Note: the PDK is modified. The flow below ran on IHP SG13G2 with a modified .lib file, in which the cells' delays, pin capacitances and power were randomly rescaled. The results are therefore not those of the original IHP SG13G2. The other PDK files (.lef, .gds, wire RC) are unchanged.

## config.mk

```make
export PLATFORM = ihp-sg13g2
export DESIGN_NAME = adc_sequencer
export DESIGN_NICKNAME = d
export VERILOG_FILES = /design/src/rtl/adc_pkg.sv /design/src/rtl/adc_sck_gen.sv /design/src/rtl/adc_sequencer.sv
export SDC_FILE = /design/constraint.sdc
export NUM_CORES = 1
export LEC_CHECK = 0
export ABC_AREA = 1
export BUFFER_PORTS_ARGS = -buffer_cell sg13g2_buf_1
export CAP_MARGIN = 20
export CORE_MARGIN = 20
export CORE_UTILIZATION = 50
export DETAILED_ROUTE_END_ITERATION = 6
export GPL_TIMING_DRIVEN = 0
export LIB_FILES = /design/modified/sg13g2_stdcell_typ_1p20V_25C.lib
export PLACE_DENSITY = 0.8
export SYNTH_ARGS = -nofsm -noshare
export SYNTH_HDL_FRONTEND = slang
export SYNTH_HIERARCHICAL = 1
export SYNTH_SLANG_ARGS = --single-unit
```

## constraint.sdc

```tcl
create_clock -name clk -period 3.6 [get_ports clk]
set_clock_uncertainty 0.15 [all_clocks]
set_input_delay 0 -clock clk [delete_from_list [all_inputs] [get_ports clk]]
set_output_delay 0 -clock clk [all_outputs]
set_load 0.01 [all_outputs]
```

## src/rtl/adc_pkg.sv

```systemverilog
// Shared state encoding and default framing constants for the LTC2315 sequencer.
package adc_pkg;

  typedef enum logic [1:0] {
    ST_IDLE = 2'd0,
    ST_CONV = 2'd1,
    ST_ACQ  = 2'd2
  } adc_seq_state_t;

  localparam int unsigned ADC_CONV_LEN  = 14;
  localparam int unsigned ADC_FRAME_LEN = 18;
  localparam int unsigned ADC_DATA_W    = 12;
  localparam int unsigned ADC_CNT_W     = 16;

endpackage

```

## src/rtl/adc_sck_gen.sv

```systemverilog
// Serial clock divider: sck low for the first CLK_DIV cycles of each period, high
// for the rest; strobes mark the clk edges that will raise / lower sck.
module adc_sck_gen
  import adc_pkg::*;
#(
  parameter int unsigned CLK_DIV   = 2,
  parameter int unsigned FRAME_LEN = ADC_FRAME_LEN,
  parameter int unsigned PER_W     = 5
) (
  input  logic             clk,
  input  logic             rst,
  input  logic             en_i,
  output logic             sck_o,
  output logic             rise_stb_c_o,
  output logic             fall_stb_c_o,
  output logic [PER_W-1:0] period_o
);

  localparam int unsigned CNT_W = $clog2(2 * CLK_DIV);

  logic [CNT_W-1:0] cnt_q, cnt_d;
  logic [PER_W-1:0] period_q, period_d;
  logic             sck_q, sck_d;

  assign rise_stb_c_o = en_i && (cnt_q == CNT_W'(CLK_DIV - 1));
  assign fall_stb_c_o = en_i && (cnt_q == CNT_W'(2 * CLK_DIV - 1));

  // Period index wraps per frame so continuous frames need no reload.
  always_comb begin
    cnt_d    = '0;
    period_d = '0;
    sck_d    = 1'b0;
    if (en_i) begin
      cnt_d    = fall_stb_c_o ? '0 : cnt_q + 1'b1;
      period_d = period_q;
      if (fall_stb_c_o) begin
        period_d = (period_q == PER_W'(FRAME_LEN - 1)) ? '0 : period_q + 1'b1;
      end
      sck_d = (cnt_d >= CNT_W'(CLK_DIV));
    end
  end

  always_ff @(posedge clk or posedge rst) begin
    if (rst) begin
      cnt_q    <= '0;
      period_q <= '0;
      sck_q    <= 1'b0;
    end else begin
      cnt_q    <= cnt_d;
      period_q <= period_d;
      sck_q    <= sck_d;
    end
  end

  assign sck_o    = sck_q;
  assign period_o = period_q;

endmodule

```

## src/rtl/adc_sequencer.sv

```systemverilog
// LTC2315 acquisition sequencer: frames conversions, deserialises each sample and
// presents it on a valid/ready stream in single-shot, burst or continuous mode.
module adc_sequencer
  import adc_pkg::*;
#(
  parameter int unsigned CLK_DIV   = 2,
  parameter int unsigned FRAME_LEN = ADC_FRAME_LEN,
  parameter int unsigned CONV_LEN  = ADC_CONV_LEN,
  parameter int unsigned DATA_W    = ADC_DATA_W
) (
  input  logic                 clk,
  input  logic                 rst,
  input  logic                 start_i,
  input  logic                 stop_i,
  input  logic [ADC_CNT_W-1:0] burst_len_i,
  input  logic                 miso_i,
  output logic                 sck_o,
  output logic                 cs_n_o,
  output logic [DATA_W-1:0]    data_o,
  output logic                 valid_o,
  input  logic                 ready_i,
  output logic                 busy_o,
  output logic                 overrun_o,
  output logic [ADC_CNT_W-1:0] frame_cnt_o
);

  localparam int unsigned PER_W = $clog2(FRAME_LEN);

  adc_seq_state_t       state_q, state_d;
  logic                 cs_n_q, cs_n_d, busy_q, busy_d;
  logic [DATA_W-1:0]    shreg_q, shreg_d, data_q, data_d;
  logic                 valid_q, valid_d, overrun_q, overrun_d;
  logic                 sample_q, sample_d, stop_pend_q, stop_pend_d;
  logic [ADC_CNT_W-1:0] len_q, len_d, frame_cnt_q, frame_cnt_d, frame_cnt_inc;
  logic                 sck_en, rise_stb, fall_stb;
  logic [PER_W-1:0]     period;
  logic                 start_acc, conv_end, frame_end, burst_done;

  assign sck_en = (state_q != ST_IDLE);

  adc_sck_gen #(
    .CLK_DIV  (CLK_DIV),
    .FRAME_LEN(FRAME_LEN),
    .PER_W    (PER_W)
  ) u_sck_gen (
    .clk         (clk),
    .rst         (rst),
    .en_i        (sck_en),
    .sck_o       (sck_o),
    .rise_stb_c_o(rise_stb),
    .fall_stb_c_o(fall_stb),
    .period_o    (period)
  );

  assign start_acc     = (state_q == ST_IDLE) && start_i;
  assign conv_end      = (state_q == ST_CONV) && fall_stb && (period == PER_W'(CONV_LEN - 1));
  assign frame_end     = (state_q == ST_ACQ) && fall_stb && (period == PER_W'(FRAME_LEN - 1));
  assign frame_cnt_inc = (frame_cnt_q == '1) ? frame_cnt_q : frame_cnt_q + 1'b1;
  assign burst_done    = (len_q != '0) && (frame_cnt_inc == len_q);

  always_ff @(posedge clk or posedge rst) begin
    if (rst) state_q <= ST_IDLE;
    else     state_q <= state_d;
  end

  // A stop sampled on the frame-end cycle itself still ends the run.
  always_comb begin
    state_d = state_q;
    case (state_q)
      ST_IDLE: if (start_i) state_d = ST_CONV;
      ST_CONV: if (conv_end) state_d = ST_ACQ;
      ST_ACQ: begin
        if (frame_end) begin
          state_d = (stop_pend_q || stop_i || burst_done) ? ST_IDLE : ST_CONV;
        end
      end
      default: state_d = ST_IDLE;
    endcase
  end

  always_comb begin
    cs_n_d = 1'b1;
    busy_d = 1'b0;
    if (state_d == ST_CONV) cs_n_d = 1'b0;
    if (state_d != ST_IDLE) busy_d = 1'b1;
  end

  // Last shift lands one cycle before the sample is offered downstream.
  always_comb begin
    shreg_d = shreg_q;
    if ((state_q == ST_CONV) && rise_stb) shreg_d = {shreg_q[DATA_W-2:0], miso_i};
    sample_d = (state_q == ST_CONV) && rise_stb && (period == PER_W'(CONV_LEN - 1));

    len_d       = start_acc ? burst_len_i : len_q;
    frame_cnt_d = frame_cnt_q;
    if (start_acc)      frame_cnt_d = '0;
    else if (frame_end) frame_cnt_d = frame_cnt_inc;

    stop_pend_d = stop_pend_q;
    if ((state_q != ST_IDLE) && stop_i) stop_pend_d = 1'b1;
    if (state_d == ST_IDLE)             stop_pend_d = 1'b0;

    data_d    = data_q;
    valid_d   = valid_q;
    overrun_d = overrun_q;
    if (valid_q && ready_i) valid_d = 1'b0;
    if (sample_q) begin
      if (valid_q && !ready_i) begin
        overrun_d = 1'b1;
      end else begin
        data_d  = shreg_q;
        valid_d = 1'b1;
      end
    end
    if (start_acc) overrun_d = 1'b0;
  end

  always_ff @(posedge clk or posedge rst) begin
    if (rst) begin
      cs_n_q      <= 1'b1;
      busy_q      <= 1'b0;
      shreg_q     <= '0;
      sample_q    <= 1'b0;
      len_q       <= '0;
      frame_cnt_q <= '0;
      stop_pend_q <= 1'b0;
      data_q      <= '0;
      valid_q     <= 1'b0;
      overrun_q   <= 1'b0;
    end else begin
      cs_n_q      <= cs_n_d;
      busy_q      <= busy_d;
      shreg_q     <= shreg_d;
      sample_q    <= sample_d;
      len_q       <= len_d;
      frame_cnt_q <= frame_cnt_d;
      stop_pend_q <= stop_pend_d;
      data_q      <= data_d;
      valid_q     <= valid_d;
      overrun_q   <= overrun_d;
    end
  end

  assign cs_n_o      = cs_n_q;
  assign busy_o      = busy_q;
  assign data_o      = data_q;
  assign valid_o     = valid_q;
  assign overrun_o   = overrun_q;
  assign frame_cnt_o = frame_cnt_q;

endmodule

```

## ihp-sg13g2_excerpts/config.mk

```make
# From ihp-sg13g2/config.mk (excerpt)
# The design's config.mk overrides what is set with ?=.
export DONT_USE_CELLS += \
sg13g2_lgcp_1 \
sg13g2_sighold \
sg13g2_slgcp_1 \
sg13g2_dfrbp_2
export IO_PLACER_V ?= Metal2
export IO_PLACER_H ?= Metal3
export MIN_ROUTING_LAYER    ?= Metal2
export MAX_ROUTING_LAYER    ?= Metal5
```

## ihp-sg13g2_excerpts/tech.lef

```lef
# From ihp-sg13g2/lef/sg13g2_tech.lef (excerpt)
LAYER Metal1
  TYPE ROUTING ;
  DIRECTION HORIZONTAL ;
  PITCH 0.42 ;
  WIDTH 0.16 ;
END Metal1
LAYER Metal2
  TYPE ROUTING ;
  DIRECTION VERTICAL ;
  PITCH 0.48 ;
  WIDTH 0.20 ;
END Metal2
LAYER Metal3
  TYPE ROUTING ;
  DIRECTION HORIZONTAL ;
  PITCH 0.42 ;
  WIDTH 0.20 ;
END Metal3
LAYER Metal4
  TYPE ROUTING ;
  DIRECTION VERTICAL ;
  PITCH 0.48 ;
  WIDTH 0.20 ;
END Metal4
LAYER Metal5
  TYPE ROUTING ;
  DIRECTION HORIZONTAL ;
  PITCH 0.42 ;
  WIDTH 0.20 ;
END Metal5
# From ihp-sg13g2/lef/sg13g2_stdcell.lef (excerpt)
SITE CoreSite
  CLASS CORE ;
  SIZE 0.48 BY 3.78 ;
END CoreSite
```

## ihp-sg13g2_excerpts/setRC.tcl

```tcl
# From ihp-sg13g2/setRC.tcl (excerpt)
# Resistance in kohm and capacitance in pF, per um of wire. Final timing uses extracted values instead.
set_layer_rc -layer Metal2 -resistance 2.53519E-03 -capacitance 1.69121E-04
set_layer_rc -layer Metal3 -resistance 1.54329E-03 -capacitance 1.82832E-04
set_layer_rc -layer Metal4 -resistance 6.31424E-04 -capacitance 1.66454E-04
set_layer_rc -layer Metal5 -resistance 6.84051E-04 -capacitance 8.57431E-05
set_wire_rc -signal -resistance 2.07259E-03 -capacitance 1.73072E-04
set_wire_rc -clock -resistance 2.48603E-03 -capacitance 1.44812E-04
```

## ihp-sg13g2_excerpts/modified/cells.lib

```liberty
/* modified .lib (not the original values) */
/* Excerpt of the modified library that the flow read. It holds, for a selection of cell families,
   the type with the most total area after synthesis of run 1. It also covers part of the worst
   setup path after layout of run 1. Delay tables are given for some arcs of that path, cut to the
   rows and columns near its slews and loads. The other tables are samples, cut to their first index
   points. Everything else is left out. */
/* /design/modified/sg13g2_stdcell_typ_1p20V_25C.lib (modified) */
library (sg13g2_stdcell_typ_1p20V_25C) {
  delay_model : table_lookup;
  capacitive_load_unit (1,pf);
  leakage_power_unit : "1pW";
  time_unit : "1ns";
  voltage_unit : "1V";
  input_threshold_pct_fall : 50;
  input_threshold_pct_rise : 50;
  nom_voltage : 1.2;
  output_threshold_pct_fall : 50;
  output_threshold_pct_rise : 50;
  slew_lower_threshold_pct_fall : 20;
  slew_lower_threshold_pct_rise : 20;
  slew_upper_threshold_pct_fall : 80;
  slew_upper_threshold_pct_rise : 80;
  power_lut_template (POWER_7x7ds1) {
    variable_1 : input_transition_time;
    variable_2 : total_output_net_capacitance;
  }
  lu_table_template (TIMING_DELAY_7x7ds1) {
    variable_1 : input_net_transition;
    variable_2 : total_output_net_capacitance;
  }
  power_lut_template (passive_POWER_7x1ds1) {
    variable_1 : input_transition_time;
  }
  cell (sg13g2_a21oi_1) {
    area : 9.072;
    cell_leakage_power : 232.388;
    pin (Y) {
      direction : "output";
      function : "!((A1*A2)+B1)";
      timing () {
        related_pin : "A1";
        timing_sense : negative_unate;
        timing_type : combinational;
        cell_rise (TIMING_DELAY_7x7ds1) {
          index_1 ("0.0186, 0.0966");
          index_2 ("0.001, 0.0234");
          values ( \
            "0.0591069, 0.225166", \
            "0.0915362, 0.266064" \
          );
        }
      }
    }
    pin (A1) {
      direction : "input";
      capacitance : 0.00449074;
    }
    pin (A2) {
      direction : "input";
      capacitance : 0.00454374;
    }
    pin (B1) {
      direction : "input";
      capacitance : 0.00428865;
    }
  }
  cell (sg13g2_and2_1) {
    area : 9.072;
    cell_leakage_power : 298.614;
    pin (X) {
      direction : "output";
      function : "(A*B)";
      timing () {
        related_pin : "A";
        timing_sense : positive_unate;
        timing_type : combinational;
        cell_rise (TIMING_DELAY_7x7ds1) {
          index_1 ("0.0186, 0.0966");
          index_2 ("0.001, 0.0234");
          values ( \
            "0.0696124, 0.141836", \
            "0.103412, 0.176657" \
          );
        }
      }
    }
    pin (A) {
      direction : "input";
      capacitance : 0.00261884;
    }
    pin (B) {
      direction : "input";
      capacitance : 0.0026122;
    }
  }
  cell (sg13g2_buf_1) {
    area : 7.2576;
    cell_leakage_power : 210.705;
    pin (X) {
      direction : "output";
      function : "A";
    }
    pin (A) {
      direction : "input";
      capacitance : 0.00339508;
    }
  }
  cell (sg13g2_buf_4) {
    area : 14.5152;
    pin (X) {
      direction : "output";
      function : "A";
      timing () {
        related_pin : "A";
        timing_sense : positive_unate;
        timing_type : combinational;
        cell_fall (TIMING_DELAY_7x7ds1) {
          index_1 ("0.0966, 0.174");
          index_2 ("0.001, 0.0936");
          values ( \
            "0.139783, 0.231077", \
            "0.174335, 0.268549" \
          );
        }
      }
    }
    pin (A) {
      direction : "input";
      capacitance : 0.00555323;
    }
  }
  cell (sg13g2_dfrbpq_1) {
    area : 48.9888;
    cell_leakage_power : 745.353;
    pin (Q) {
      direction : "output";
      function : "IQ";
      timing () {
        related_pin : "CLK";
        timing_sense : non_unate;
        timing_type : rising_edge;
        cell_rise (TIMING_DELAY_7x7ds1) {
          index_1 ("0.0186, 0.0966");
          index_2 ("0.0234, 0.039");
          values ( \
            "0.279161, 0.333739", \
            "0.327225, 0.381949" \
          );
        }
      }
    }
    pin (CLK) {
      direction : "input";
      capacitance : 0.00315744;
      internal_power () {
        rise_power (passive_POWER_7x1ds1) {
          index_1 ("0.0186, 0.0966");
          values ( \
            "0.0125934, 0.012153" \
          );
        }
      }
    }
    pin (D) {
      direction : "input";
      capacitance : 0.00161837;
    }
    pin (RESET_B) {
      direction : "input";
      capacitance : 0.00579879;
    }
    ff (IQ,IQN) {
      clear : "RESET_B'";
      clocked_on : "CLK";
      next_state : "D";
    }
  }
  cell (sg13g2_inv_1) {
    area : 5.4432;
    cell_leakage_power : 90.7246;
    pin (Y) {
      direction : "output";
      function : "!(A)";
      timing () {
        related_pin : "A";
        timing_sense : negative_unate;
        timing_type : combinational;
        cell_fall (TIMING_DELAY_7x7ds1) {
          index_1 ("0.0186, 0.0966, 0.174");
          index_2 ("0.001, 0.0234");
          values ( \
            "0.0290303, 0.105336", \
            "0.0579389, 0.172061", \
            "0.0735939, 0.221767" \
          );
        }
      }
    }
    pin (A) {
      direction : "input";
      capacitance : 0.00326889;
    }
  }
  cell (sg13g2_mux2_1) {
    area : 18.144;
    cell_leakage_power : 596.14;
    pin (X) {
      direction : "output";
      function : "(!S*A0)+(S*A1)";
      timing () {
        related_pin : "A0";
        timing_sense : positive_unate;
        timing_type : combinational;
        cell_rise (TIMING_DELAY_7x7ds1) {
          index_1 ("0.0186, 0.0966");
          index_2 ("0.001, 0.0234, 0.039");
          values ( \
            "0.115866, 0.219437, 0.284538", \
            "0.16795, 0.272008, 0.337251" \
          );
        }
      }
    }
    pin (A0) {
      direction : "input";
      capacitance : 0.00280836;
    }
    pin (A1) {
      direction : "input";
      capacitance : 0.00291346;
    }
    pin (S) {
      direction : "input";
      capacitance : 0.00510081;
    }
  }
  cell (sg13g2_nand2_1) {
    area : 7.2576;
    cell_leakage_power : 147.055;
    pin (Y) {
      direction : "output";
      function : "!(A*B)";
      internal_power () {
        related_pin : "B";
        rise_power (POWER_7x7ds1) {
          index_1 ("0.0186, 0.0966");
          index_2 ("0.001, 0.0234, 0.039");
          values ( \
            "0.00270459, 0.00290915, 0.00287493", \
            "0.00249308, 0.00272041, 0.00272762" \
          );
        }
      }
    }
    pin (A) {
      direction : "input";
      capacitance : 0.00421346;
    }
    pin (B) {
      direction : "input";
      capacitance : 0.00434806;
    }
  }
  cell (sg13g2_nand3_1) {
    area : 9.072;
    pin (Y) {
      direction : "output";
      function : "!(A*B*C)";
      timing () {
        related_pin : "A";
        timing_sense : negative_unate;
        timing_type : combinational;
        cell_rise (TIMING_DELAY_7x7ds1) {
          index_1 ("0.0966, 0.174, 0.3294");
          index_2 ("0.001, 0.0234, 0.039");
          values ( \
            "0.0497871, 0.133692, 0.178767", \
            "0.0616529, 0.168188, 0.218458", \
            "0.0772331, 0.22194, 0.28503" \
          );
        }
      }
    }
    pin (A) {
      direction : "input";
      capacitance : 0.00420446;
    }
    pin (B) {
      direction : "input";
      capacitance : 0.00439386;
    }
    pin (C) {
      direction : "input";
      capacitance : 0.00434959;
    }
  }
  cell (sg13g2_nor2_1) {
    area : 7.2576;
    cell_leakage_power : 160.042;
    pin (Y) {
      direction : "output";
      function : "!(A+B)";
    }
    pin (A) {
      direction : "input";
      capacitance : 0.00364882;
    }
    pin (B) {
      direction : "input";
      capacitance : 0.00350287;
    }
  }
  cell (sg13g2_nor2b_2) {
    area : 12.7008;
    pin (Y) {
      direction : "output";
      function : "!(A+!B_N)";
      timing () {
        related_pin : "A";
        timing_sense : negative_unate;
        timing_type : combinational;
        cell_rise (TIMING_DELAY_7x7ds1) {
          index_1 ("0.0186, 0.0966, 0.174, 0.3294, 0.6408");
          index_2 ("0.001, 0.0468");
          values ( \
            "0.035023, 0.190287", \
            "0.058488, 0.230557", \
            "0.0703416, 0.268837", \
            "0.0868126, 0.334777", \
            "0.10805, 0.434305" \
          );
        }
      }
    }
    pin (A) {
      direction : "input";
      capacitance : 0.00680598;
    }
    pin (B_N) {
      direction : "input";
      capacitance : 0.00321656;
    }
  }
  cell (sg13g2_o21ai_1) {
    area : 9.072;
    cell_leakage_power : 201.358;
    pin (Y) {
      direction : "output";
      function : "!((A1+A2)*B1)";
      timing () {
        related_pin : "A1";
        timing_sense : negative_unate;
        timing_type : combinational;
        cell_rise (TIMING_DELAY_7x7ds1) {
          index_1 ("0.0186, 0.0966");
          index_2 ("0.001, 0.0234, 0.039");
          values ( \
            "0.0681783, 0.2281, 0.337604", \
            "0.0972553, 0.261153, 0.370945" \
          );
        }
      }
      internal_power () {
        related_pin : "B1";
        rise_power (POWER_7x7ds1) {
          index_1 ("0.0186, 0.0966");
          index_2 ("0.001, 0.0234, 0.039");
          values ( \
            "0.00229577, 0.00299195, 0.00298162", \
            "0.00208786, 0.002672, 0.00272482" \
          );
        }
      }
    }
    pin (A1) {
      direction : "input";
      capacitance : 0.00387728;
    }
    pin (A2) {
      direction : "input";
      capacitance : 0.00384169;
    }
    pin (B1) {
      direction : "input";
      capacitance : 0.00369107;
    }
  }
  cell (sg13g2_xnor2_1) {
    area : 14.5152;
    cell_leakage_power : 405.115;
    pin (Y) {
      direction : "output";
      function : "!(A^B)";
      timing () {
        related_pin : "A";
        timing_sense : non_unate;
        timing_type : combinational;
        cell_rise (TIMING_DELAY_7x7ds1) {
          index_1 ("0.0186, 0.0966, 0.174");
          index_2 ("0.001, 0.0234");
          values ( \
            "0.0663632, 0.227426", \
            "0.0999641, 0.266671", \
            "0.120838, 0.300568" \
          );
        }
      }
    }
    pin (A) {
      direction : "input";
      capacitance : 0.00713967;
    }
    pin (B) {
      direction : "input";
      capacitance : 0.00646215;
    }
  }
}
```

Results with the modified .lib:
Word level (Yosys, flattened, before mapping)
Index checks and enable logic that the tools add are counted.
{"block": "word_totals", "ff_bits": 72, "in_bits": 22, "out_inout_bits": 33}
{"block": "op_classes", "add_sub_neg": 3, "magnitude_cmp": 1, "n_eq_ne": 10, "n_mux": 24, "bitwise_logic": 1, "reduce_logical": 27}
{"operator": "2-to-1 mux 16 bit", "n": 3}
{"operator": "adder 16 x 1 -> 16 bit (second input constant)", "n": 1}
{"operator": "equality test 16 bit", "n": 1}
{"operator": "equality test 16 bit (second input constant)", "n": 1}
{"operator": "nonzero test 16 bit", "n": 1}
{"operator": "2-to-1 mux 5 bit", "n": 3}
{"operator": "logical AND 1 bit", "n": 13}
{"operator": "2-to-1 mux 1 bit", "n": 12}
{"operator": "nonzero test 2 bit", "n": 6}
{"operator": "2-to-1 mux 2 bit", "n": 5}
{"operator": "equality test 2 x 1 -> 1 bit (second input constant)", "n": 3}
{"operator": "one-hot mux 2 bit (3 select lines)", "n": 1}
{"operator": "adder 5 x 1 -> 5 bit (second input constant)", "n": 1}
{"operator": "equality test 5 x 4 -> 1 bit (second input constant)", "n": 1}
{"operator": "equality test 5 bit (second input constant)", "n": 1}
{"operator": "equality test 2 bit (second input constant)", "n": 2}
{"operator": "zero test 2 bit", "n": 2}
{"operator": "AND reduction 2 bit", "n": 2}
{"operator": "adder 2 x 1 -> 2 bit (second input constant)", "n": 1}
{"operator": "greater-or-equal comparator 2 bit (second input constant)", "n": 1}
{"operator": "logical OR 1 bit", "n": 2}
{"operator": "!= test 2 bit (second input constant)", "n": 1}
{"operator": "zero test 1 bit", "n": 1}
{"operator": "inverter 1 bit", "n": 1}

Logic depth before layout (Yosys ltp)
Gate-level depths: netlist of run 1.
{"block": "depth", "word_depth": 10, "ltp_mapped": 20, "mapped_depth_nobuf": 20}

By module
Netlist of run 1, hierarchy kept.
{"mod": "adc_sequencer", "n_inst": 1, "cells_per_inst": 375, "area_each_um2": 5682.7, "seq_area_each_um2": 3135.3}
{"mod": "adc_sck_gen", "n_inst": 1, "cells_per_inst": 49, "area_each_um2": 691.3, "seq_area_each_um2": 342.9}

Least setup slack after synthesis of run 1
Ideal clock, no wire load.
{"block": "synth_path", "path_type": "reg2reg", "start": "reg frame_cnt_q[0], in the netlist frame_cnt_o[0]", "end": "reg busy_q, in the netlist busy_o", "setup_time_ps": 152, "t_arrival_ps": 2645, "required_time_ps": 3298, "setup_slack_ps": 652, "path_stages_with_launch": 20, "n_path_buf": 2, "period_less_slack_ps": 2948, "cell_sequence": "dfrbpq_1 -> nand2_2 -> nor3_2 -> nand4_1 -> nor3_2 -> nand4_1 -> nor2b_2 -> nand4_1 -> buf_4 -> buf_4 -> nand3_1 -> nand2_1 -> nor2_1 -> nand2_1 -> nor2_1 -> nand2_1 -> nand2_1 -> nand2_2 -> nor2b_2 -> inv_1"}
{"block": "synth_between", "elab_chain_cells": 10, "elab_cells_between_ends": 11, "cone_classes": "add/sub: 1; eq/ne: 2; mux: 5; reduce/logical: 3"}
{"item": "start, declared", "line": "adc_sequencer.sv:34", "rtl": "logic [ADC_CNT_W-1:0] len_q, len_d, frame_cnt_q, frame_cnt_d, frame_cnt_inc;"}
{"item": "start signal, assigned", "line": "adc_sequencer.sv:136", "rtl": "frame_cnt_q <= frame_cnt_d;"}
{"item": "adder 16 x 1 -> 16 bit / equality test 16 bit (equally long branches)", "line": "adc_sequencer.sv:58", "rtl": "assign frame_cnt_inc = (frame_cnt_q == '1) ? frame_cnt_q : frame_cnt_q + 1'b1;"}
{"item": "2-to-1 mux 16 bit *", "line": "adc_sequencer.sv:58"}
{"item": "equality test 16 bit *", "line": "adc_sequencer.sv:59", "rtl": "assign burst_done = (len_q != '0) && (frame_cnt_inc == len_q);"}
{"item": "logical AND 1 bit *", "line": "adc_sequencer.sv:59"}
{"item": "logical OR 1 bit *", "line": "adc_sequencer.sv:74", "rtl": "state_d = (stop_pend_q || stop_i || burst_done) ? ST_IDLE : ST_CONV;"}
{"item": "2-to-1 mux 1 bit *", "line": "adc_sequencer.sv:74"}
{"item": "2-to-1 mux 2 bit *", "line": "adc_sequencer.sv:73", "rtl": "if (frame_end) begin"}
{"item": "one-hot mux 2 bit (3 select lines) *", "line": "adc_sequencer.sv:69", "rtl": "case (state_q)"}
{"item": "net state_d[0]", "line": "adc_sequencer.sv:29", "rtl": "adc_seq_state_t state_q, state_d;"}
{"item": "nonzero test 2 bit *", "line": "adc_sequencer.sv:85", "rtl": "if (state_d != ST_IDLE) busy_d = 1'b1;"}
{"item": "2-to-1 mux 1 bit *", "line": "adc_sequencer.sv:85"}
{"item": "net busy_d", "line": "adc_sequencer.sv:30", "rtl": "logic cs_n_q, cs_n_d, busy_q, busy_d;"}
{"item": "end signal, assigned", "line": "adc_sequencer.sv:132", "rtl": "busy_q <= busy_d;"}
{"item": "end, declared", "line": "adc_sequencer.sv:30"}
Mark *: on every way through the listed nets, which the timed path passes. The rest lies on a longest branch.
A chain may end at the register's enable or synchronous reset.

Final worst setup path of run 1
{"block": "layout_path", "start": "reg frame_cnt_q[2], in the netlist frame_cnt_o[2]", "end": "reg busy_q, in the netlist busy_o"}
The elaborated chain is that of the path after synthesis.

Cells and area after synthesis of run 1, for the excerpt's cell types
{"cell": "dfrbpq_1", "n": 71, "total_area_um2": 3478.2}
{"cell": "nand2_1", "n": 112, "total_area_um2": 812.9}
{"cell": "o21ai_1", "n": 53, "total_area_um2": 480.8}
{"cell": "inv_1", "n": 62, "total_area_um2": 337.5}
{"cell": "nand3_1", "n": 24, "total_area_um2": 217.7}
{"cell": "nor2_1", "n": 24, "total_area_um2": 174.2}
{"cell": "mux2_1", "n": 8, "total_area_um2": 145.2}
{"cell": "xnor2_1", "n": 8, "total_area_um2": 116.1}
{"cell": "buf_1", "n": 10, "total_area_um2": 72.6}
{"cell": "and2_1", "n": 4, "total_area_um2": 36.3}
{"cell": "buf_4", "n": 2, "total_area_um2": 29.0}
{"cell": "a21oi_1", "n": 3, "total_area_um2": 27.2}
{"cell": "nor2b_2", "n": 2, "total_area_um2": 25.4}
{"cell": "other types (13)", "n": 41, "total_area_um2": 420.9}
{"cell": "all cells", "n": 424, "total_area_um2": 6373.9}

Cell delays on the worst setup path of the routed design of run 1
Extracted parasitics: loads include the wires, and delays are computed at the effective capacitance, not at the whole load.
{"block": "layout_path_start", "path_type": "reg2reg", "launch_clock_arrival_ns": 0.5856}
{"cell": "dfrbpq_1", "arc": "CLK->Q", "edge_in_out": "rise->rise", "input_wire_delay_ns": 0.0000, "in_slew_ns": 0.0577, "fanout": 4, "output_load_pF": 0.0239, "cell_delay_ns": 0.3049}
{"cell": "inv_1", "arc": "A->Y", "edge_in_out": "rise->fall", "input_wire_delay_ns": 0.0004, "in_slew_ns": 0.1299, "fanout": 2, "output_load_pF": 0.0122, "cell_delay_ns": 0.1288}
{"cell": "nor3_2", "arc": "C->Y", "edge_in_out": "fall->rise", "input_wire_delay_ns": 0.0001, "in_slew_ns": 0.0942, "fanout": 3, "output_load_pF": 0.0176, "cell_delay_ns": 0.1665}
{"cell": "nand4_1", "arc": "A->Y", "edge_in_out": "rise->fall", "input_wire_delay_ns": 0.0003, "in_slew_ns": 0.1680, "fanout": 2, "output_load_pF": 0.0113, "cell_delay_ns": 0.1944}
{"cell": "nor3_2", "arc": "B->Y", "edge_in_out": "fall->rise", "input_wire_delay_ns": 0.0000, "in_slew_ns": 0.1770, "fanout": 2, "output_load_pF": 0.0126, "cell_delay_ns": 0.1828}
{"cell": "nand4_1", "arc": "A->Y", "edge_in_out": "rise->fall", "input_wire_delay_ns": 0.0002, "in_slew_ns": 0.1422, "fanout": 2, "output_load_pF": 0.0130, "cell_delay_ns": 0.2001}
{"cell": "nor2b_2", "arc": "A->Y", "edge_in_out": "fall->rise", "input_wire_delay_ns": 0.0002, "in_slew_ns": 0.1871, "fanout": 4, "output_load_pF": 0.0215, "cell_delay_ns": 0.1624}
{"cell": "nand4_1", "arc": "A->Y", "edge_in_out": "rise->fall", "input_wire_delay_ns": 0.0004, "in_slew_ns": 0.1440, "fanout": 2, "output_load_pF": 0.0112, "cell_delay_ns": 0.1854}
{"cell": "buf_4", "arc": "A->X", "edge_in_out": "fall->fall", "input_wire_delay_ns": 0.0001, "in_slew_ns": 0.1710, "fanout": 3, "output_load_pF": 0.0209, "cell_delay_ns": 0.1931}
{"cell": "buf_2", "arc": "A->X", "edge_in_out": "fall->fall", "input_wire_delay_ns": 0.0003, "in_slew_ns": 0.0499, "fanout": 8, "output_load_pF": 0.0555, "cell_delay_ns": 0.2060}
{"cell": "buf_4", "arc": "A->X", "edge_in_out": "fall->fall", "input_wire_delay_ns": 0.0003, "in_slew_ns": 0.1312, "fanout": 3, "output_load_pF": 0.0185, "cell_delay_ns": 0.1726}
{"cell": "buf_2", "arc": "A->X", "edge_in_out": "fall->fall", "input_wire_delay_ns": 0.0002, "in_slew_ns": 0.0452, "fanout": 8, "output_load_pF": 0.0491, "cell_delay_ns": 0.1930}
{"cell": "nand3_1", "arc": "A->Y", "edge_in_out": "fall->rise", "input_wire_delay_ns": 0.0006, "in_slew_ns": 0.1178, "fanout": 1, "output_load_pF": 0.0097, "cell_delay_ns": 0.0878}
{"cell": "nand2_1", "arc": "B->Y", "edge_in_out": "rise->fall", "input_wire_delay_ns": 0.0002, "in_slew_ns": 0.0686, "fanout": 1, "output_load_pF": 0.0056, "cell_delay_ns": 0.0723}
{"cell": "nor2_1", "arc": "B->Y", "edge_in_out": "fall->rise", "input_wire_delay_ns": 0.0000, "in_slew_ns": 0.0504, "fanout": 1, "output_load_pF": 0.0101, "cell_delay_ns": 0.1146}
{"cell": "nand2_1", "arc": "A->Y", "edge_in_out": "rise->fall", "input_wire_delay_ns": 0.0002, "in_slew_ns": 0.1161, "fanout": 1, "output_load_pF": 0.0058, "cell_delay_ns": 0.0825}
{"cell": "nor2_1", "arc": "A->Y", "edge_in_out": "fall->rise", "input_wire_delay_ns": 0.0001, "in_slew_ns": 0.0603, "fanout": 1, "output_load_pF": 0.0048, "cell_delay_ns": 0.0883}
{"cell": "nand2_1", "arc": "A->Y", "edge_in_out": "rise->fall", "input_wire_delay_ns": 0.0000, "in_slew_ns": 0.0714, "fanout": 1, "output_load_pF": 0.0072, "cell_delay_ns": 0.0757}
{"cell": "nand2_1", "arc": "A->Y", "edge_in_out": "fall->rise", "input_wire_delay_ns": 0.0001, "in_slew_ns": 0.0597, "fanout": 1, "output_load_pF": 0.0086, "cell_delay_ns": 0.0601}
{"cell": "nand2_2", "arc": "A->Y", "edge_in_out": "rise->fall", "input_wire_delay_ns": 0.0000, "in_slew_ns": 0.0568, "fanout": 3, "output_load_pF": 0.0175, "cell_delay_ns": 0.0786}
{"cell": "nor2b_2", "arc": "A->Y", "edge_in_out": "fall->rise", "input_wire_delay_ns": 0.0001, "in_slew_ns": 0.0678, "fanout": 2, "output_load_pF": 0.0093, "cell_delay_ns": 0.0797}
{"cell": "inv_1", "arc": "A->Y", "edge_in_out": "rise->fall", "input_wire_delay_ns": 0.0001, "in_slew_ns": 0.0708, "fanout": 1, "output_load_pF": 0.0029, "cell_delay_ns": 0.0571}
{"block": "layout_capture", "t_arrival_ns": 3.6764, "required_time_ns": 3.8956, "setup_slack_ns": 0.2192}

Results with the modified .lib:
==> impl_results.md, run 1 <==
* Max-fanout violation count at 1
* CTS Buffer Depth at 2
* DRT Wirelength at 13000 um
* Number of global-route vias before repair at 3191
* Mapped Nets at between 400 and 500
* Via-per-instance ratio at between 5 and 6
* Clock root cell: buf_4
* Crit path capture type: flip-flop
* Register area share after synthesis at 0.546
* Antenna violations before repair at 0
* CP Launch Type: flip-flop
* Worst Hold Class: in2reg
* Synthesis Warnings at 4
* Grt ovf at 0
* Min Tclk post-route at 3.38 ns
* DRC viols at 0
* First-pass GRT wire length at just over 20000 um
* Max transition margin at 0.851
* Crit path arrival time at 3.68 ns
* Netlist cell types at 26
* Clock sinks at 71
* Placement Setup Slack at -0.375 ns
* Max-Cap Viols at 0
* Endpoints failing hold at 0
* Synthesis-stage register bit count at 71
* Ant diodes at 0
* Die Width at 153 um
* Initial core utilization at 0.518
* Metal4 usage at 0
* Row cnt at 29
* DRT Pass-1 Iters at 4
* Clk Latency, worst-skew pair at 0.59 ns
* Syn avg cell area at 15.0 um^2
* Share of layout cells above drive strength 1 at 0.0682
* Area growth syn-to-layout at 26.3%
* Die area at roughly 23000 um^2
* Tot GR Track Use at 0.0776
* Gate Count Post-Synth at 424
* Metal3 usage at 0.105
* CTS tree: built
* Die height at 153 um
* I/O pin cnt at 55
* Clock transition at path regs at ~0.060 ns
* Most Used Layer, Global Route: Metal2
* Final setup fails at 0
* Setup ws final at 0.219 ns
* Vias at around 3.2k
* Final Net Count at ~590
* Violated checks: fanout limit
* Core ar. at about 12000 um^2
* Req. time, crit path at 3.90 ns
* Placer Congestion at about 0.49
* Largest net degree at the start of global routing at 17
* Synth Cell Area at 6370 um^2
* Final ANT Viol Nets at 0
* Metal2 GRT Util at 0.220
* VDD IR-drop max at approximately 0.0028 V
* Crit Path Max Fanout at 8
* Fillers at 632
* # H-tree levels at 4
* IO buf count at 54
* Power per cell area at 254 nW/um^2
* Post-detail-place hpwl at between 9000 and 10000 um
* Critical path class: reg2reg
* Violation count after the first detailed-route iteration at 191
* Max-slew violations at 0
* Power, Total at 0.00205 W
* Num CTS Buffers at 17
* Routed length per instance at roughly 23 um
* Status: finished with violations
* Fmax at 296 MHz
* Final worst-path cycle share at 0.939
* Worst slew pin tran at 0.374 ns
* Tap cells at 0
* Pleak at around 520 nW
[cell usage in the layout, fill, tap and decap left out, types with 2 or more instances in the layout]
cell type	count
nand4_1	4
buf_4	3
nand2_2	7
buf_2	3
xnor2_1	8
nor2b_2	2
dfrbpq_1	69
dfrbpq_2	2
a21oi_1	3
nor3_1	2
buf_1	103
inv_1	62
nor2_1	24
nor3_2	2
nand2b_1	14
buf_8	16
dlygate4sd3_1	36
o21ai_1	53
nor2_2	2
mux2_1	8
nand2_1	112
inv_2	2
nor2b_1	3
nand3_1	24
and2_1	4
[registers in the layout, summed over array words and instances, names as in the netlist, 2 cells and up]
| register | count |
|---|---|
| frame_cnt_o | 16 |
| len_q | 16 |
| data_o | 12 |
| shreg_q | 12 |
| u_sck_gen/period_o | 5 |
| state_q | 2 |
| u_sck_gen/cnt_q | 2 |
[metrics by stage]
stage | util | instances | hold WS [ns] | cell area (um^2) | setup TNS [ns]
final | 0.654 | 572 | 0.0378 | 8050 | 0
after global routing | 0.654 | 572 | 0.00840 | 8050 | -0.0271
after CTS | 0.650 | 566 | 0.0166 | 8000 | 0
after detailed placement | 0.563 | 501 | 0.0628 | 6930 | -1.22
after global placement | 0.550 | 478 | 0.0599 | 6770 | 0
after floorplan | - | 424 | -0.0358 | 6370 | 0
[synth_stat cells (all sizes together)]
master	n	area share
and2	4	0.0057
inv	64	0.055
nand2	119	0.14
nor2b	5	0.0083
a22oi	1	0.0017
a21oi	3	0.0043
mux2	8	0.023
nand4	4	0.0068
xnor2	8	0.018
o21ai	53	0.075
nand3b	1	0.0020
nand3	24	0.034
nor2	26	0.031
nor3	4	0.0080
nand2b	14	0.020
a21o	1	0.0020
buf	13	0.017
dfrbpq	71	0.55
xor2	1	0.0023
[report_power, final]
group / total (W) / switching [W] / internal, W
combinational: 0.0000547 / 0.0000208 / 0.0000337
clock: 0.000836 / 0.000258 / 0.000577
sequential: 0.00116 / 0.00000247 / 0.00115
[final timing paths]
| kind | start | to | slack (ns) | cells past startpoint |
|---|---|---|---|---|
| max | frame_cnt_o[2] | busy_o | 0.22 | 21 |
| min | miso_i | shreg_q[0] | 0.04 | 4 |
| max reg2reg | frame_cnt_o[2] | busy_o | 0.22 | 21 |
| min reg2reg | shreg_q[10] | shreg_q[10] | 0.22 | 2 |
| max in group asynchronous | rst | frame_cnt_o[9] | 1.98 | 6 |
| min in group asynchronous | rst | u_sck_gen/cnt_q[1] | 0.38 | 3 |
[cell families after synthesis]
kind of cell	after synthesis	share of synthesized area
simple gates	201	0.255
buf+inv	77	0.0726
flops	71	0.546
compound gates	58	0.0834
xor+xnor	9	0.0205
mux	8	0.0228
[worst max-delay path: stages, from the launching register on]
cell and delay (ns):
dfrbpq_1 0.30, inv_1 0.13, nor3_2 0.17, nand4_1 0.19, nor3_2 0.18, nand4_1 0.20, nor2b_2 0.16, nand4_1 0.19
buf_4 0.19, buf_2 0.21, buf_4 0.17, buf_2 0.19, nand3_1 0.09, nand2_1 0.07, nor2_1 0.11, nand2_1 0.08
nor2_1 0.09, nand2_1 0.08, nand2_1 0.06, nand2_2 0.08, nor2b_2 0.08, inv_1 0.06
[layer usage]
layer | share of wire | wire length, um
Metal5 | 0 | 0
Metal2 | 0.57 | 7370
Metal4 | 0.054 | 697
Metal3 | 0.38 | 4890
[area by class of cell]
| cell class | count | area [um^2] | share of cell area |
|---|---|---|---|
| clock buffer | 26 | 457 | 0.0568 |
| timing repair buffer | 122 | 1220 | 0.151 |
| inverter | 64 | 352 | 0.0437 |
| buffer | 13 | 111 | 0.0137 |
| sequential | 71 | 3480 | 0.432 |
| multi-input combinational | 276 | 2430 | 0.302 |
[repair_timing]
item	4_1_cts	5_1_grt
endpoints found under the hold margin	40	0
gates resized for setup	2	2
pin swaps	3	3
setup buffers	3	6
setup endpoints to repair	4	4
hold buffers	36	0
Note: power is estimated with default switching activity, not from simulation.
==> inputs of run 2 (changes only) <==
--- a/config.mk
+++ b/config.mk
@@ -8,10 +8,9 @@
 export ABC_AREA = 1
 export BUFFER_PORTS_ARGS = -buffer_cell sg13g2_buf_1
 export CAP_MARGIN = 20
-export CORE_MARGIN = 20
+export CORE_MARGIN = 24
 export CORE_UTILIZATION = 50
 export DETAILED_ROUTE_END_ITERATION = 6
-export GPL_TIMING_DRIVEN = 0
 export LIB_FILES = /design/modified/sg13g2_stdcell_typ_1p20V_25C.lib
 export PLACE_DENSITY = 0.8
 export SYNTH_ARGS = -nofsm -noshare
Results with the modified .lib:
==> impl_results.md, run 2 (synthesis results as in run 1) <==
* Status: finished with violations
* Violated checks: fanout limit
* Share of layout cells above drive strength 1 at 0.0633 (-0.00489)
* Routed length per instance at 22.3 um (-1.4%)
* Post-detail-place hpwl at 9220 um (-2.4%)
* Pleak at 542 nW (+4.6%)
* Largest net degree at the start of global routing at 17 (unchanged)
* Worst Hold Class: in2reg
* Critical path class: reg2reg
* Largest stage delay, worst path at 0.38 ns (+0.08 ns)
* Max-Cap Viols at 0 (unchanged)
* Final worst-path cycle share at 0.910 (-0.0291)
* Initial core utilization at 0.515 (-0.00220)
* Most frequent cells in the layout: 112 x nand2_1, 94 x buf_1, 71 x dfrbpq_1
* CTS tree: built
* DRC viols at 0 (unchanged)
* Max-fanout violation count at 1 (unchanged)
* IO buf count at 54 (unchanged)
* Crit Path Max Fanout at 8 (unchanged)
* Grt ovf at 0 (unchanged)
* I/O pin cnt at 55 (unchanged)
* First-pass GRT wire length at 19900 um (-3.8%)
* R2r worst-path depth at 19 (-9.5%)
* CTS Buffer Depth at 2 (unchanged)
* Utilization after layout at 0.633 (-0.0208)
* Req. time, crit path at 3.90 ns (about the same)
* CP Launch Type: flip-flop
* RR Startpoint: frame_cnt_o[0]
* Worst reg-to-reg setup slack at 0.32 ns (+0.10 ns)
* Num CTS Buffers at 17 (unchanged)
* Min Tclk post-route at 3.28 ns (-0.105 ns)
* Power, Total at 0.00204 W (-0.16%)
* DRT Pass-1 Iters at 4 (unchanged)
* Placer Congestion at 0.501 (+1.8%)
* RSZ-0062 raised after global routing: false
* Clock sinks at 71 (unchanged)
* Slowest stage cell, crit path: dfrbpq_1
* Tap cells at 0 (unchanged)
* Crit path capture type: flip-flop
* Clk Latency, worst-skew pair at 0.59 ns (about the same)
* Row cnt at 29 (unchanged)
* Die Width at 161 um (+5.2%)
* Endpoints failing hold at 0 (unchanged)
* Worst-path cell chain: nand2_2 -> nor3_2 -> nand4_1 -> nor3_2 -> nand4_1 -> nor2b_2 -> nand4_1 -> buf_2 -> buf_4 -> nand3_1 -> nand2_1 -> nor2_1 -> nand2_1 -> nor2_1 -> nand2_1 -> nand2_1 -> nand2_2 -> nor2b_2 -> inv_1
* Fmax at 305 MHz (+3.2%)
* Power per cell area at 261 nW/um^2 (+2.7%)
* Worst setup startpoint: frame_cnt_o[0]
* Die area at 25900 um^2 (+11%)
* Number of global-route vias before repair at 3201 (+0.31%)
* Violation count after the first detailed-route iteration at 166 (-13%)
* Final Net Count at 568 (-3.2%)
* Antenna violations before repair at 0 (unchanged)
* Area growth syn-to-layout at 22.8%
* Clock transition at path regs at 0.06 ns (about the same)
* # H-tree levels at 4 (unchanged)
* Final setup fails at 0 (unchanged)
* Most common cell after layout, fill and taps aside: nand2_1
* Worst setup path end: busy_o
* DRT Wirelength at 12400 um (-4.7%)
* Tot GR Track Use at 0.0669 (-0.0107)
* Die height at 161 um (+5.2%)
* Most used cell, CP: nand2_1
* Clock root cell: buf_4
* VDD IR-drop max at 0.00316 V (+12%)
* RR Endpoint: busy_o
* Crit path arrival time at 3.57 ns (-0.11 ns)
* Max transition margin at 0.855 (+0.00383)
* Ant diodes at 0 (unchanged)
* Via-per-instance ratio at 5.64 (-0.58%)
* Worst slew pin tran at 0.364 ns (-0.00959 ns)
* Core ar. at 12400 um^2 (+0.43%)
* Final ANT Viol Nets at 0 (unchanged)
* Vias at 3120 (-3.9%)
* Max-slew violations at 0 (unchanged)
* Final setup TNS at 0 ns (unchanged)
==> run 2: worst max-delay path, delay by kind of cell, from the launching register on <==
family / cells / cell delay [ns]
and+or+nand+nor: 16 / 2.12
buffers and inverters: 3 / 0.48
DFF: 1 / 0.38
==> run 2: power by group <==
| part | internal [W] | switching, W |
|---|---|---|
| clock network | 0.000577 | 0.000257 |
| logic | 0.0000322 | 0.0000207 |
| registers | 0.00115 | 0.00000240 |
==> run 2: per-stage QoR <==
stage                     hold slack, ns  setup slack (ns)  cell area, um^2  cells
final                             0.0158             0.324             7830    553
after global routing              0.0308           0.00577             7830    553
after CTS                        0.00164             0.196             7770    546
after detailed placement          0.0613             0.236             6870    493
after global placement            0.0611             0.379             6870    493
after floorplan                  -0.0358             0.652             6370    424
==> run 2: worst min path at each step <==
stage | start | endpoint | slack (ns) | cells after the start
final | burst_len_i[2] | len_q[2] | 0.02 | 4
after global routing | miso_i | shreg_q[0] | 0.03 | 4
after detailed placement | burst_len_i[14] | len_q[14] | 0.06 | 3
after floorplan | burst_len_i[11] | len_q[11] | -0.04 | 2
after global placement | burst_len_i[9] | len_q[9] | 0.06 | 3
after CTS | burst_len_i[9] | len_q[9] | 0.002 | 4
==> run 2: layout make-up <==
cell class | count | area (um^2)
fillers | 634 | 4540
multi-input cells | 276 | 2430
repair buffers | 116 | 1110
clock buffers | 26 | 457
inverters | 64 | 352
flip-flops and latches | 71 | 3480
==> run 2: routing by layer <==
metal   wire length, um  up-vias  track usage
Metal1                -     1635            -
Metal2             6860     1387        0.181
Metal5                0        -            0
Metal3             4850       98       0.0948
Metal4              645        0      0.00174
==> run 2: what timing repair did <==
action | CTS | global route
hold buffers | 27 | 1
endpoints found under the hold margin | 44 | 1
resized for setup | 0 | 1
setup buffers | 0 | 6
endpoints found under the setup margin | 0 | 4
==> inputs of run 3 (changes only) <==
--- a/config.mk
+++ b/config.mk
@@ -12,7 +12,7 @@
 export CORE_UTILIZATION = 50
 export DETAILED_ROUTE_END_ITERATION = 6
 export LIB_FILES = /design/modified/sg13g2_stdcell_typ_1p20V_25C.lib
-export PLACE_DENSITY = 0.8
+export PLACE_DENSITY = 0.73
 export SYNTH_ARGS = -nofsm -noshare
 export SYNTH_HDL_FRONTEND = slang
 export SYNTH_HIERARCHICAL = 1
Results with the modified .lib:
==> impl_results.md, run 3 (synthesis results as in run 1) <==
* DRT Pass-1 Iters at 4 (unchanged)
* Violation count after the first detailed-route iteration at 166 (unchanged)
* DRC viols at 0 (unchanged)
* CTS tree: built
* Final Net Count at 563 (-0.88%)
* Row cnt at 29 (unchanged)
* Core ar. at 12400 um^2 (unchanged)
* Hold WS at 0.0242 ns (+0.00846 ns)
* Most common cell after layout, fill and taps aside: nand2_1
* Max-slew violations at 0 (unchanged)
* Antenna violations before repair at 0 (unchanged)
* Max transition margin at 0.855 (about the same)
* Min Tclk post-route at 3.19 ns (-0.0847 ns)
* Most frequent cells in the layout: 112 x nand2_1, 92 x buf_1, 71 x dfrbpq_1
* CTS Buffer Depth at 2 (unchanged)
* Ant diodes at 0 (unchanged)
* Final worst-path cycle share at 0.886 (-0.0235)
* Cell count after placement at 493 (unchanged)
* Area growth syn-to-layout at 22.0%
* # H-tree levels at 4 (unchanged)
* Fillers at 652 (+2.8%)
* CP Launch Type: flip-flop
* Clock root cell: buf_4
* Power per cell area at 262 nW/um^2 (+0.50%)
* Worst slew pin tran at 0.363 ns (-0.00136 ns)
* Vias at 3034 (-2.8%)
* Req. time, crit path at 3.90 ns (about the same)
* Metal3 usage at 0.0934 (-0.00148)
* Final setup fails at 0 (unchanged)
* DRT Wirelength at 11900 um (-3.8%)
* Tot GR Track Use at 0.0662 (-0.000723)
* VDD IR-drop max at 0.00277 V (-12%)
* Num CTS Buffers at 17 (unchanged)
* Tap cells at 0 (unchanged)
* Finished Layout Cells at 548 (-0.90%)
* Routed length per instance at 21.7 um (-2.9%)
* Largest net degree at the start of global routing at 17 (unchanged)
* Final ANT Viol Nets at 0 (unchanged)
* Die area at 25900 um^2 (unchanged)
* Die Width at 161 um (unchanged)
* Fmax at 313 MHz (+2.7%)
* Area taken by multi-input logic gates at 2430 um^2 (unchanged)
* Power, Total at 0.00204 W (-0.13%)
* Grt ovf at 0 (unchanged)
* Initial core utilization at 0.515 (unchanged)
* Most Used Layer, Global Route: Metal2
* RSZ-0062 raised after global routing: false
* Crit Path Max Fanout at 7 (-1)
* Crit path arrival time at 3.49 ns (-0.08 ns)
* R2r worst-path depth at 20 (+1)
* Violated checks: fanout limit
* Endpoints failing hold at 0 (unchanged)
* Status: finished with violations
* IO buf count at 54 (unchanged)
* Crit path capture type: flip-flop
* Metal4 usage at 0 (-0.00174)
* Utilization after layout at 0.629 (-0.00396)
* Max-fanout violation count at 1 (unchanged)
* Clock sinks at 71 (unchanged)
* Worst Hold Class: in2reg
* Post-detail-place hpwl at 8810 um (-4.4%)
* First-pass GRT wire length at 19500 um (-1.8%)
* Final setup TNS at 0 ns (unchanged)
* Pleak at 542 nW (-0.11%)
* I/O pin cnt at 55 (unchanged)
* Clock transition at path regs at 0.06 ns (about the same)
* Critical path class: reg2reg
* Worst Hold Depth at 4 (unchanged)
* Number of global-route vias before repair at 3055 (-4.6%)
* Placer Congestion at 0.495 (-1.3%)
* Max-Cap Viols at 0 (unchanged)
* Die height at 161 um (unchanged)
* Share of layout cells above drive strength 1 at 0.0602 (-0.00307)
* Via-per-instance ratio at 5.54 (-1.9%)
* Register Area at 3480 um^2 (unchanged)
* Metal2 GRT Util at 0.181 (+0.000347)
* Clk Latency, worst-skew pair at 0.59 ns (about the same)
[run 3: power by group]
group	internal, W	switching [W]	total (W)
registers	0.00115	0.00000250	0.00116
logic	0.0000319	0.0000201	0.0000522
clock network	0.000577	0.000255	0.000832
total	0.00176	0.000278	0.00204
[run 3: path summary, 6_finish.rpt]
| check | slack (ns) | to | startpoint |
|---|---|---|---|
| worst min-delay path | 0.02 | len_q[12] | burst_len_i[12] |
| max in group asynchronous | 1.88 | len_q[6] | rst |
| worst min register to register | 0.22 | data_o[0] | data_o[0] |
| worst max register to register | 0.41 | busy_o | frame_cnt_o[0] |
| min in group asynchronous | 0.35 | sample_q | rst |
| worst max-delay path | 0.41 | busy_o | frame_cnt_o[0] |
[run 3: cell type report]
type                    count  share of cell area
clock buffers              26              0.0588
repair buffers            111               0.136
multi-input cells         276               0.313
flip-flops and latches     71               0.447
inverters                  64              0.0453
[run 3: worst max-delay path, stage by stage (launching register included)]
cell	delay (ns)
dfrbpq_1	0.38
nand2_2	0.11
nor3_2	0.17
nand4_1	0.27
nor3_2	0.17
nand4_1	0.26
nor2b_2	0.19
nand4_1	0.17
buf_4	0.19
buf_1	0.20
nand2_1	0.09
nand2_1	0.06
nand2_1	0.05
nand2_1	0.06
nand2b_1	0.11
nor2_1	0.10
nand2_1	0.08
nand2_1	0.06
nand2_2	0.07
nor2b_2	0.07
inv_1	0.05
[run 3: per-layer routing]
metal,part of all wire,wire length [um]
Metal3,0.40,4760
Metal4,0.031,372
Metal2,0.57,6760
Metal5,0,0
[run 3: metrics by stage]
stage,area (um^2),setup slack (ns)
floorplan,6370,0.652
global placement,6860,0.353
detailed placement,6860,0.208
CTS,7760,0.188
global route,7780,0.102
finish,7780,0.409
[run 3: what timing repair did]
item / in CTS / in global routing
resized for setup: 0 / 0
setup buffers: 0 / 2
endpoints found under the hold margin: 42 / 0
setup endpoints to repair: 0 / 2
hold buffers: 27 / 0
